==> config.mk <==
export PLATFORM = asap7
export DESIGN_NAME = alu_issue_buffer
export DESIGN_NICKNAME = d
export VERILOG_FILES = /design/src/rtl/alu_issue_buffer_pkg.sv /design/src/rtl/alu_issue_buffer_slot.sv /design/src/rtl/alu_issue_buffer.sv
export SDC_FILE = /design/constraint.sdc
export NUM_CORES = 1
export LEC_CHECK = 0
export CAP_MARGIN = 20
export CORE_MARGIN = 1
export CORE_UTILIZATION = 40
export CORNER = WC
export CTS_CLUSTER_DIAMETER = 25
export DETAILED_ROUTE_END_ITERATION = 10
export DONT_BUFFER_PORTS = 1
export SETUP_SLACK_MARGIN = 20.0
export SLEW_MARGIN = 25
export SYNTH_ARGS = -nofsm -noshare
export SYNTH_HDL_FRONTEND = slang
export SYNTH_SLANG_ARGS = --single-unit
==> constraint.sdc <==
# times in ps, capacitances in fF
create_clock -name i_clk -period 555 [get_ports i_clk]
set_input_delay 111 -clock i_clk [delete_from_list [all_inputs] [get_ports i_clk]]
set_output_delay 111 -clock i_clk [all_outputs]
set_load 5 [all_outputs]
==> src/rtl/alu_issue_buffer_pkg.sv <==
// Shared widths, op-codes, controller states and the entry record for the ALU issue buffer.
// The ALU_ISSUE_BYPASS_EN build uses the bypass helper defined here.
package alu_issue_buffer_pkg;

    localparam int DATA_WIDTH = 32;
    localparam int OP_WIDTH   = 6;
    localparam int REG_AW     = 5;

    localparam logic [OP_WIDTH-1:0] OP_ALU_NOP = 6'd0;
    localparam logic [OP_WIDTH-1:0] OP_ALU_ADD = 6'd1;
    localparam logic [OP_WIDTH-1:0] OP_ALU_SUB = 6'd2;

    typedef enum logic [1:0] {
        ST_EMPTY = 2'd0,
        ST_ONE   = 2'd1,
        ST_FULL  = 2'd2
    } state_t;

    typedef struct packed {
        logic [OP_WIDTH-1:0]   op;
        logic [DATA_WIDTH-1:0] a;
        logic [DATA_WIDTH-1:0] b;
        logic [REG_AW-1:0]     rd;
        logic [REG_AW-1:0]     rs1;
        logic [REG_AW-1:0]     rs2;
    } entry_t;

    // Late writeback forwarding; x0 is hard-wired zero and never forwarded.
    function automatic entry_t bypass(input entry_t e, input logic wb_en,
                                      input logic [REG_AW-1:0] wb_rd,
                                      input logic [DATA_WIDTH-1:0] wb_data);
        entry_t r;
        r = e;
        if (wb_en && (wb_rd != '0) && (wb_rd == e.rs1)) r.a = wb_data;
        if (wb_en && (wb_rd != '0) && (wb_rd == e.rs2)) r.b = wb_data;
        return r;
    endfunction

endpackage

==> src/rtl/alu_issue_buffer_slot.sv <==
// One issue-buffer entry: valid flag plus op/operand record, with load/clear.
// With ALU_ISSUE_BYPASS_EN defined, operands also capture matching writebacks.
module alu_issue_buffer_slot
    import alu_issue_buffer_pkg::*;
(
    input  logic                  i_clk,
    input  logic                  i_rst,
    input  logic                  i_load,
    input  logic                  i_clear,
    input  entry_t                i_data,
    input  logic                  i_wb_en,
    input  logic [REG_AW-1:0]     i_wb_rd,
    input  logic [DATA_WIDTH-1:0] i_wb_data,
    output logic                  o_valid,
    output entry_t                o_data
);

    logic   r_valid;
    entry_t r_data;
    entry_t w_next;

`ifdef ALU_ISSUE_BYPASS_EN
    // Forwarding applies both to the held entry and to the one being loaded.
    assign w_next = bypass(i_load ? i_data : r_data, i_wb_en, i_wb_rd, i_wb_data);
`else
    logic w_unused;
    assign w_unused = ^{i_wb_en, i_wb_rd, i_wb_data};
    assign w_next   = i_load ? i_data : r_data;
`endif

    always_ff @(posedge i_clk) begin
        if (i_rst) begin
            r_valid <= 1'b0;
            r_data  <= '0;
        end else begin
            if (i_clear) begin
                r_valid <= 1'b0;
            end else if (i_load) begin
                r_valid <= 1'b1;
            end
            r_data <= w_next;
        end
    end

    assign o_valid = r_valid;
    assign o_data  = r_data;

endmodule

==> src/rtl/alu_issue_buffer.sv <==
// Two-entry (main + skid) issue buffer in front of the ALU with registered o_ready.
// Optional operand forwarding from writeback is enabled by defining ALU_ISSUE_BYPASS_EN.
module alu_issue_buffer
    import alu_issue_buffer_pkg::*;
(
    input  logic                  i_clk,
    input  logic                  i_rst,
    input  logic                  i_flush,
    input  logic                  i_valid,
    output logic                  o_ready,
    input  logic [OP_WIDTH-1:0]   i_alu_op,
    input  logic [DATA_WIDTH-1:0] i_a,
    input  logic [DATA_WIDTH-1:0] i_b,
    input  logic [REG_AW-1:0]     i_rd,
    input  logic [REG_AW-1:0]     i_rs1,
    input  logic [REG_AW-1:0]     i_rs2,
    output logic                  o_valid,
    input  logic                  i_ready,
    output logic [OP_WIDTH-1:0]   o_alu_op,
    output logic [DATA_WIDTH-1:0] o_a,
    output logic [DATA_WIDTH-1:0] o_b,
    output logic [REG_AW-1:0]     o_rd,
    input  logic                  i_wb_en,
    input  logic [REG_AW-1:0]     i_wb_rd,
    input  logic [DATA_WIDTH-1:0] i_wb_data
);

    state_t r_state, w_state_nxt;
    logic   r_ready;

    entry_t w_in, w_main_in, w_main_data, w_skid_data;
    logic   w_main_valid, w_skid_valid;
    logic   w_push, w_pop;
    logic   w_main_load, w_main_clear, w_main_sel_skid;
    logic   w_skid_load, w_skid_clear;
    logic   w_unused;

    assign w_in      = '{op: i_alu_op, a: i_a, b: i_b, rd: i_rd, rs1: i_rs1, rs2: i_rs2};
    assign w_push    = i_valid & r_ready;
    assign w_pop     = w_main_valid & i_ready;
    assign w_main_in = w_main_sel_skid ? w_skid_data : w_in;

    always_comb begin
        w_state_nxt     = r_state;
        w_main_load     = 1'b0;
        w_main_clear    = 1'b0;
        w_main_sel_skid = 1'b0;
        w_skid_load     = 1'b0;
        w_skid_clear    = 1'b0;
        case (r_state)
            ST_EMPTY: begin
                if (w_push) begin
                    w_main_load = 1'b1;
                    w_state_nxt = ST_ONE;
                end
            end
            ST_ONE: begin
                if (w_push && w_pop) begin
                    w_main_load = 1'b1;
                end else if (w_push) begin
                    w_skid_load = 1'b1;
                    w_state_nxt = ST_FULL;
                end else if (w_pop) begin
                    w_main_clear = 1'b1;
                    w_state_nxt  = ST_EMPTY;
                end
            end
            ST_FULL: begin
                if (w_pop) begin
                    w_main_load     = 1'b1;
                    w_main_sel_skid = 1'b1;
                    w_skid_clear    = 1'b1;
                    w_state_nxt     = ST_ONE;
                end
            end
            default: w_state_nxt = ST_EMPTY;
        endcase
        // Flush drops everything, including a push arriving in the same cycle.
        if (i_flush) begin
            w_state_nxt  = ST_EMPTY;
            w_main_load  = 1'b0;
            w_skid_load  = 1'b0;
            w_main_clear = 1'b1;
            w_skid_clear = 1'b1;
        end
    end

    always_ff @(posedge i_clk) begin
        if (i_rst) begin
            r_state <= ST_EMPTY;
            r_ready <= 1'b1;
        end else begin
            r_state <= w_state_nxt;
            r_ready <= (w_state_nxt != ST_FULL);
        end
    end

    alu_issue_buffer_slot u_main (
        .i_clk     (i_clk),
        .i_rst     (i_rst),
        .i_load    (w_main_load),
        .i_clear   (w_main_clear),
        .i_data    (w_main_in),
        .i_wb_en   (i_wb_en),
        .i_wb_rd   (i_wb_rd),
        .i_wb_data (i_wb_data),
        .o_valid   (w_main_valid),
        .o_data    (w_main_data)
    );

    alu_issue_buffer_slot u_skid (
        .i_clk     (i_clk),
        .i_rst     (i_rst),
        .i_load    (w_skid_load),
        .i_clear   (w_skid_clear),
        .i_data    (w_in),
        .i_wb_en   (i_wb_en),
        .i_wb_rd   (i_wb_rd),
        .i_wb_data (i_wb_data),
        .o_valid   (w_skid_valid),
        .o_data    (w_skid_data)
    );

    assign w_unused = ^{w_main_data.rs1, w_main_data.rs2, w_skid_valid};

    assign o_ready  = r_ready;
    assign o_valid  = w_main_valid;
    assign o_alu_op = w_main_data.op;
    assign o_a      = w_main_data.a;
    assign o_b      = w_main_data.b;
    assign o_rd     = w_main_data.rd;

endmodule

==> results of run 1 <==
==> stage by stage <==
stage / hold WS, ps / total power [W] / instances / utilization, % / worst slack, ps
after floorplan: 82.5 / 0.000359 / 771 / - / 122
after global placement: 85.2 / 0.000354 / 762 / 37.5 / 104
after detailed placement: 84.6 / 0.000355 / 762 / 37.5 / 94.7
after CTS: 0.154 / 0.000597 / 795 / 39.9 / 95.0
after global routing: 0.0614 / 0.000611 / 803 / 40.6 / 56.2
final: 7.24 / 0.000596 / 803 / 40.6 / 61.6
==> power by group through the flow <==
stage	clock network, W	registers [W]	logic [W]
after floorplan	0	0.000293	0.0000655
after global routing	0.000255	0.000286	0.0000694
after detailed placement	0	0.000294	0.0000606
after CTS	0.000247	0.000286	0.0000646
final	0.000244	0.000286	0.0000659
after global placement	0	0.000294	0.0000599
==> logic make-up (layout without fill, tap and decap cells) <==
group,after synthesis,in the layout,synth area share [%]
AND/OR/NAND/NOR,161,161,13.2
buffers and inverters,225,137,15.5
flip-flops,154,154,42.0
AO/OA/AOI/OAI,231,231,29.3
==> flip-flops by register name, summed over array words and instances (netlist names) <==
name / count
u_main.o_valid: 1
u_skid.o_data: 75
o_ready: 1
u_main.o_data: 75
r_state: 2
==> final cells by class <==
| cell class | instances | area share, % |
|---|---|---|
| multi-input combinational | 392 | 42.5 |
| tap | 120 | 3.26 |
| inverter | 83 | 3.44 |
| sequential | 154 | 41.9 |
| clock buffer | 21 | 3.87 |
| clock inverter | 11 | 1.89 |
| timing repair buffer | 22 | 3.20 |
==> worst max-delay path by stage <==
stage	end	cells past startpoint
6_report	u_skid.o_data[31]	7
2_1_floorplan	u_skid.o_data[12]	9
4_1_cts	u_main.o_data[28]	6
3_3_place_gp	u_main.o_data[33]	6
3_5_place_dp	u_skid.o_data[24]	6
5_1_grt	u_skid.o_data[31]	7
==> synth_stat cells <==
cell | n | share of area [%]
OR3x1 | 5 | 0.41
OA211x2 | 151 | 16
AOI221x1 | 1 | 0.19
INVx2 | 3 | 0.16
BUFx6f | 3 | 0.41
OR4x1 | 2 | 0.19
AO221x1 | 1 | 0.14
BUFx3 | 81 | 6.6
AOI211x1 | 75 | 12
BUFx2 | 44 | 3.0
NOR2x1 | 1 | 0.082
INVx1 | 80 | 3.3
NAND2x1 | 151 | 12
BUFx12f | 4 | 0.98
DFFHQNx1 | 154 | 42
AOI22x1 | 1 | 0.14
AO21x1 | 2 | 0.16
BUFx4f | 10 | 1.1
AND2x2 | 2 | 0.16
==> worst reg2reg max path: cells and delay by family, from the launching register on <==
family / cells / stage delay [ps]
compound gates: 1 / 44
buf+inv: 3 / 165
flops: 1 / 101
simple gates: 3 / 159
==> timing repair <==
item	in CTS	in global routing
setup buffers	0	0
hold endpoints to repair	75	2
hold buffers	1	3
==> per-layer routing <==
metal  track usage [%]  share of wire, %  vias up
M1                   -                 -     2368
M2                16.5                40     3522
M3                13.3                45      350
M4                3.71                10       89
M5                2.55               5.1        0
M6                   0                 0        0
M7                   0                 0        -
==> impl_metrics.tcl, run 1 <==
set metrics [dict create \
    outcome "finished, final reports clean" \
    power_density_nw_per_um2 5550 \
    slowest_delay_ps 101 \
    final-seq-area_sq_um 44.9 \
    synth-seq-cells 154 \
    cts_root_buffer "BUFx4" \
    fin_area_sq_um 107 \
    switchingPower_w 0.000162 \
    fin_setup_tns_ps 0 \
    cp_cell_sequence "INVx2 -> AND2x2 -> OR3x1 -> BUFx6f -> BUFx16f -> NAND2x1 -> OA211x2" \
    cts.sinks 154 \
    die_h_microns 18.4 \
    clkTransAtPathRegs_ps 25 \
    yosysWarnings 1 \
    tritoncts "done" \
    core_sq_um 264 \
    h-tree-depth 4 \
    avgRoutedWirePerCell_microns 2.60 \
    grt_pass1_vias 6141 \
    gp_congestion 0.523 \
    p_clk_share_pct 41.0 \
    hp-class "in2reg" \
    relSlewSlack_pct 36.9 \
    io_pins 205 \
    static-leakage-power_nw 1280 \
    numPortBuffers 0 \
    crit_slowest_cell "DFFHQNx1" \
    max-cap-violations 0 \
    wl_m2_microns 838 \
    grt_start_max_net_pins 77 \
    placed_area_sq_um 99.1 \
    r2r-end "u_skid.o_data[31]" \
    final_common_cell "DFFHQNx1" \
    crit_fanout 40 \
    synth_area_sq_um 107 \
    crit_family "buffers and inverters" \
    dieWidth_microns 18.4 \
    drive_gt1_share_pct 31.0 \
    hold_viol 0 \
    combinationalPowerShare_pct 11.1 \
    m3_length_microns 936 \
    start_kind "flop" \
    synthToLayoutAreaGrowth_pct 0.177 \
    timing.final.crit_share_pct 88.9 \
    hold_start "i_flush" \
    yosysSeqAreaShare_pct 42.0 \
    clock_latency_ps 123 \
    vias_per_cell 7.88 \
    rows 60 \
    cp.buffers_inverters 3 \
    layout_common_cells "DFFHQNx1 (154), NAND2x1 (151), OA211x2 (151)" \
    max_clock_freq_mhz 2030 \
    grtUsageTotal_pct 7.29 \
    multi_input_area_sq_um 45.5 \
    rr_startpoint "u_main.o_valid" \
    grt_overflow_total 0 \
    antenna_cells 0 \
    drc 0 \
    drt_iter0_markers 137 \
    holdPathEnd "u_main.o_valid" \
    final_antenna_net_count 0 \
    min_path_cells 2 \
    clock_path_buffers 2 \
    swShare_pct 27.3 \
    worstMarginPinSlew_ps 202 \
    die_area_sq_um 337 \
    seq_power_share_pct 48.0 \
    critPathRequiredTime_ps 653 \
    numCtsBuffers 17 \
    worstRegToRegCells 7 \
    synthCells 771 \
    m4WireLength_microns 209 \
    synth_fp_nets 899 \
    nNetsFinal 798 \
    final-max-slew-violation-count 0 \
    vias 6329 \
    totalWireLength_microns 2090 \
    synth_cell_type_count 19 \
    crit_path_end_kind "flop" \
    cellInternalPower_w 0.000432 \
    arrival_ps 592 \
    startpoint "u_main.o_valid" \
    dr.pass1.iters 4 \
    grt_pass1_wl_microns 3210 \
    nFillCells 1190 \
    rsz0062_at_grt "no" \
    setup_viol 0 \
    hpwl_microns 1250 \
    final.min_clock_period_ps 493 \
    irDropWorstVdd_mv 2.17 \
    reg2reg_slack_ps 62 \
    avgSynthCellArea_sq_um 0.139 \
    fin_skew_ps 8.75 \
    worstSetupPathType "reg2reg" \
    start_util_pct 40.5 \
]
Note: power is estimated with default switching activity, not from simulation.
==> run 2, diff against run 1 <==
--- a/config.mk
+++ b/config.mk
@@ -5,13 +5,17 @@
 export SDC_FILE = /design/constraint.sdc
 export NUM_CORES = 1
 export LEC_CHECK = 0
+export ABC_AREA = 1
 export CAP_MARGIN = 20
+export CELL_PAD_IN_SITES_DETAIL_PLACEMENT = 1
+export CELL_PAD_IN_SITES_GLOBAL_PLACEMENT = 1
 export CORE_MARGIN = 1
 export CORE_UTILIZATION = 40
 export CORNER = WC
 export CTS_CLUSTER_DIAMETER = 25
 export DETAILED_ROUTE_END_ITERATION = 10
 export DONT_BUFFER_PORTS = 1
+export PLACE_DENSITY = 0.77
 export SETUP_SLACK_MARGIN = 20.0
 export SLEW_MARGIN = 25
 export SYNTH_ARGS = -nofsm -noshare
==> run 2 against run 1 <==
Against the previous run: non-clock buffer count is 93 higher; die area grew 19%; sequential power is essentially flat; global-route usage increased by 1.8 points; final cell count increased by 51%; register-to-register slack improved by 24 ps; wire length rose by 41%; flip-flop and latch count is the same; area after synthesis rose by 22%; first-iteration DRC count down 37%; clock skew decreased by 0.45 ps; critical path type unchanged; largest power group unchanged.
==> impl_metrics.tcl, run 2 <==
set metrics [dict create \
    outcome "finished, final reports clean" \
    power_density_nw_per_um2 4790 \
    totalWireLength_microns 2940 \
    static-leakage-power_nw 1550 \
    drt_iter0_markers 86 \
    tritoncts "done" \
    seq_power_share_pct 41.2 \
    hold_viol 0 \
    placed_area_sq_um 130 \
    synth_fp_nets 1151 \
    cts_root_buffer "BUFx4" \
    avgSynthCellArea_sq_um 0.127 \
    start_kind "flop" \
    layout_common_cells "OAI21x1 (302), INVx1 (155), DFFHQNx1 (154)" \
    drive_gt1_share_pct 21.4 \
    grt_pass1_vias 8598 \
    switchingPower_w 0.000192 \
    grt_start_max_net_pins 77 \
    synth_ff_type "DFFHQNx1" \
    grt_overflow_total 0 \
    die_area_sq_um 402 \
    synth_area_sq_um 130 \
    critPathRequiredTime_ps 676 \
    grt_pass1_wl_microns 4630 \
    synth-seq-cells 154 \
    start_util_pct 40.6 \
    worstMarginPinSlew_ps 236 \
    synthTopCellsByCount "OAI21x1 (302), INVx1 (159), DFFHQNx1 (154), AOI21x1 (78), NOR2x1 (78)" \
    max_clock_freq_mhz 2130 \
    yosysSeqAreaShare_pct 34.5 \
    gp_congestion 0.528 \
    vias 8819 \
    final-max-slew-violation-count 0 \
    fin_setup_tns_ps 0 \
    rows 66 \
    final.min_clock_period_ps 469 \
    final_common_cell "OAI21x1" \
    fin_area_sq_um 143 \
    synth_top_area_share_pct 34.5 \
    synth.most_common_cell "OAI21x1" \
    crit_path_end_kind "flop" \
    io_pins 205 \
    swShare_pct 27.9 \
    relSlewSlack_pct 26.2 \
    cts.sinks 154 \
    final_antenna_net_count 0 \
    nNetsFinal 1195 \
    setup_viol 0 \
    arrival_ps 591 \
    worstSetupPathType "reg2reg" \
    drc 0 \
    hpwl_microns 1770 \
    p_clk_share_pct 41.0 \
    yosys-top-cells-area "DFFHQNx1 (34%), OAI21x1 (27%), NAND3x1 (9.2%)" \
    max-cap-violations 0 \
    combinationalPowerShare_pct 17.9 \
    yosysWarnings 1 \
    hp-class "in2reg" \
    postSynth.asyncResetShare_pct 0 \
    synthToLayoutAreaGrowth_pct 10.0 \
    crit_fanout 19 \
    antenna_cells 0 \
    clkTransAtPathRegs_ps 25 \
    clock_latency_ps 127 \
    dp_slack_ps 95.4 \
    avgRoutedWirePerCell_microns 2.43 \
    numPortBuffers 0 \
    h-tree-depth 4 \
    clock_path_buffers 2 \
    setup_ws_ps 85.7 \
    synth_cell_type_count 19 \
    core_sq_um 320 \
    power_w 0.000686 \
    numCtsBuffers 17 \
    cellInternalPower_w 0.000493 \
    timing.final.crit_share_pct 84.6 \
    dr.pass1.iters 4 \
    vias_per_cell 7.28 \
    die_h_microns 20.0 \
    yosysTopAreaCell "DFFHQNx1" \
    synthCells 1023 \
    rsz0062_at_grt "no" \
    fin_skew_ps 8.30 \
    grtUsageTotal_pct 9.13 \
    irDropWorstVdd_mv 1.60 \
    dieWidth_microns 20.0 \
]
## run 2: cell count changes in the layout (fill, tap and decap cells not counted), sizes merged, moves of 77 or more
cell   delta
OAI21   +302
BUF      +99
AOI21    +78
OA211   -151
NAND2   -148
NOR2     +77
## run 2: power groups by stage
| stage | Combinational [W] | Sequential, W | Clock [W] |
|---|---|---|---|
| 2_1_floorplan | 0.000105 | 0.000290 | 0 |
| 4_1_cts | 0.000122 | 0.000283 | 0.000285 |
| 3_3_place_gp | 0.000108 | 0.000291 | 0 |
| 6_report | 0.000123 | 0.000283 | 0.000281 |
| 3_5_place_dp | 0.000108 | 0.000291 | 0 |
| 5_1_grt | 0.000129 | 0.000283 | 0.000294 |
## run 2: path summary, 6_finish.rpt
check                       from                end  slack [ps]  depth (start not counted)
setup / recovery  u_main.o_valid  u_skid.o_data[12]          86                          7
setup reg to reg  u_main.o_valid  u_skid.o_data[12]          86                          7
hold / removal           i_a[24]  u_main.o_data[71]           8                          4
hold reg to reg   u_main.o_valid     u_main.o_valid          83                          1
## run 2: timing repair
action                    in CTS  in global routing
setup buffers                  0                  0
hold buffers                  78                  5
hold endpoints to repair      77                  5
## run 2: kinds of logic after synthesis
| logic type | Yosys count | synth area share (%) |
|---|---|---|
| buffers and inverters | 251 | 11.2 |
| flip-flops | 154 | 34.5 |
| AO/OA/AOI/OAI | 383 | 34.3 |
| AND/OR/NAND/NOR | 235 | 20.0 |
## run 2: critical path: stages (launching register included)
cell and delay (ps):
DFFHQNx1 92, INVx2 49, NAND2x2 30, AND2x2 48, BUFx2 89, NAND3x1 71, AOI21x1 29, BUFx2 41
## run 2: metrics by stage
stage	utilization (%)	hold WS [ps]	std cells
floorplan	-	80.7	1023
global route	44.7	0.112	1212
finish	44.7	8.27	1212
detailed placement	40.5	83.5	1093
CTS	44.3	1.89	1203
global placement	40.5	83.6	1093
## run 2: layout make-up
type,instances,area [sq um]
Fill cell,2010,177
Multi-Input combinational cell,618,70.7
Sequential cell,154,44.9
Timing Repair Buffer,115,10.3
Inverter,161,7.25
Clock buffer,27,5.82
Tap cell,132,3.85
Clock inverter,5,0.423
## run 2: metal layers
metal | track usage (%) | wire [microns] | vias to the layer above
M1 | - | - | 3379
M2 | 21.0 | 1190 | 4908
M3 | 17.5 | 1370 | 444
M7 | 0 | 0 | -
M5 | 2.56 | 100 | 0
M6 | 0 | 0 | 0
M4 | 3.59 | 282 | 88
==> run 3, diff against run 2 <==
--- a/config.mk
+++ b/config.mk
@@ -15,7 +15,7 @@
 export CTS_CLUSTER_DIAMETER = 25
 export DETAILED_ROUTE_END_ITERATION = 10
 export DONT_BUFFER_PORTS = 1
-export PLACE_DENSITY = 0.77
+export PLACE_DENSITY = 0.79
 export SETUP_SLACK_MARGIN = 20.0
 export SLEW_MARGIN = 25
 export SYNTH_ARGS = -nofsm -noshare
==> constraint.sdc (replaced) <==
# times in ps, capacitances in fF
create_clock -name i_clk -period 380 [get_ports i_clk]
set_input_delay 76 -clock i_clk [delete_from_list [all_inputs] [get_ports i_clk]]
set_output_delay 76 -clock i_clk [all_outputs]
set_load 5 [all_outputs]
==> run 3 against run 2 <==
Against the previous run: the run now ends with hold timing, setup timing unresolved; utilization grew 5.1 points; final cell count up 7.6%; wire length increased by 5.2%; power grew 47%; sequential share of layout area shrank 3.2 points; first-iteration DRC count up 52%; cell area rose by 11%; via count increased by 5.6%; clock power is 36% higher; die area is the same; worst setup slack worse by 87 ps; critical path type unchanged; highest routed layer unchanged.
==> impl_metrics.tcl, run 3 (synthesis gave the netlist of run 2 again) <==
set metrics [dict create \
    r2r-end "u_main.o_data[54]" \
    rr_startpoint "r_state[0]" \
    dp_slack_ps -14.4 \
    outcome "complete, but fails checks" \
    use_m4_pct 2.17 \
    setup_ws_ps -0.968 \
    core_sq_um 320 \
    hp-class "in2reg" \
    start_kind "flop" \
    grt_start_max_net_pins 79 \
    postCtsHoldBufs 92 \
    utilization_pct 49.8 \
    max-cap-violations 0 \
    gp_congestion 0.535 \
    dieWidth_microns 20.0 \
    crit_path_end_kind "flop" \
    static-leakage-power_nw 1980 \
    grt_pass1_vias 8988 \
    drc 0 \
    synthToLayoutAreaGrowth_pct 22.5 \
    grt_overflow_total 0 \
    crit_fanout 8 \
    numPortBuffers 0 \
    setup_viol 3 \
    irDropWorstVdd_mv 2.88 \
    vias 9313 \
    avgRoutedWirePerCell_microns 2.37 \
    min_path_cells 1 \
    placed_area_sq_um 136 \
    relSlewSlack_pct 51.4 \
    worstSetupPathType "reg2reg" \
    rsz0062_at_grt "yes" \
    holdPathEnd "u_skid.o_data[39]" \
    fin_skew_ps 8.57 \
    drt_iter0_markers 131 \
    die_area_sq_um 402 \
    grtUsageTotal_pct 9.21 \
    h-tree-depth 4 \
    max_clock_freq_mhz 2620 \
    tritoncts "done" \
    grt_util_m2_pct 20.7 \
    final_antenna_net_count 0 \
    final.min_clock_period_ps 381 \
    start_util_pct 40.6 \
    dr.pass1.iters 3 \
    critPathRequiredTime_ps 483 \
    grt_use_m3_pct 19.1 \
    power_density_nw_per_um2 6330 \
    cts_root_buffer "BUFx4" \
    timing.final.crit_share_pct 100 \
    die_h_microns 20.0 \
    clock_latency_ps 126 \
    drive_gt1_share_pct 28.8 \
    reg2reg_slack_ps -1 \
    rows 66 \
    numCtsBuffers 17 \
    nNetsFinal 1289 \
    hold_start "i_rst" \
    hpwl_microns 2010 \
    failed_checks "hold timing, setup timing" \
    totalWireLength_microns 3100 \
    top_usage_layer "M2" \
    worstMarginPinSlew_ps 155 \
    worstRegToRegCells 9 \
    clock_path_buffers 2 \
    grt_pass1_wl_microns 4720 \
    hold_viol 76 \
    fin_hold_ws_ps -52.1 \
    fin_setup_tns_ps -1.77 \
    layout_common_cells "OAI21x1 (302), DFFHQNx1 (154), INVx1 (150)" \
    cts.sinks 154 \
    io_pins 205 \
    antenna_cells 0 \
    vias_per_cell 7.14 \
    final-max-slew-violation-count 0 \
    final_common_cell "OAI21x1" \
    nFillCells 2013 \
    clkTransAtPathRegs_ps 25 \
    arrival_ps 484 \
    fin_area_sq_um 160 \
]
## run 3: repair_timing
action / in CTS / in global routing
gates resized for setup: 91 / 69
pin swaps: 4 / 12
hold endpoints to repair: 152 / 76
gates cloned: 7 / 7
endpoints found under the setup margin: 151 / 157
setup buffers: 5 / 14
## run 3: area by class of cell
type,count,area (sq um),area share [%]
Inverter,161,7.70,4.82
Clock buffer,29,5.51,3.45
Tap cell,132,3.85,2.41
Timing Repair inverter,1,0.190,0.119
Clock inverter,1,0.102,0.0640
Multi-Input combinational cell,618,71.8,45.0
Sequential cell,154,44.9,28.1
Timing Repair Buffer,208,25.5,16.0
## run 3: power breakdown
group / internal (W) / switching (W) / total, W
combinational: 0.0000868 / 0.000127 / 0.000216
clock: 0.000233 / 0.000149 / 0.000382
sequential: 0.000402 / 0.0000101 / 0.000413
## run 3: through the flow
stage | cells | power, W
floorplan | 1023 | 0.000580
global placement | 1149 | 0.000593
global route | 1304 | 0.00104
CTS | 1283 | 0.00100
detailed placement | 1149 | 0.000595
finish | 1304 | 0.00101
## run 3: worst max-delay path by stage
| stage | cells past startpoint | startpoint | to | slack (ps) |
|---|---|---|---|---|
| global route | 9 | r_state[0] | u_main.o_data[42] | -13 |
| global placement | 7 | u_main.o_valid | u_main.o_data[27] | -8 |
| CTS | 9 | u_main.o_valid | u_main.o_data[49] | 7 |
| finish | 9 | r_state[0] | u_main.o_data[54] | -1 |
| floorplan | 8 | r_state[1] | u_main.o_data[10] | -4 |
| detailed placement | 7 | u_main.o_valid | u_main.o_data[27] | -14 |
## run 3: routing by layer
layer / routed length, microns / share of wire [%]
M7: 0 / 0
M6: 0 / 0
M5: 90 / 2.9
M4: 217 / 7.0
M3: 1560 / 50
M2: 1230 / 40
## run 3: critical path: stages, from the launching register on
cell	delay (ps)
DFFHQNx1	84
BUFx3	38
NAND2x2	24
NOR2x2	26
OAI21x1	31
BUFx6f	42
BUFx12f	33
BUFx12f	31
OAI21x1	16
NOR2x1	22
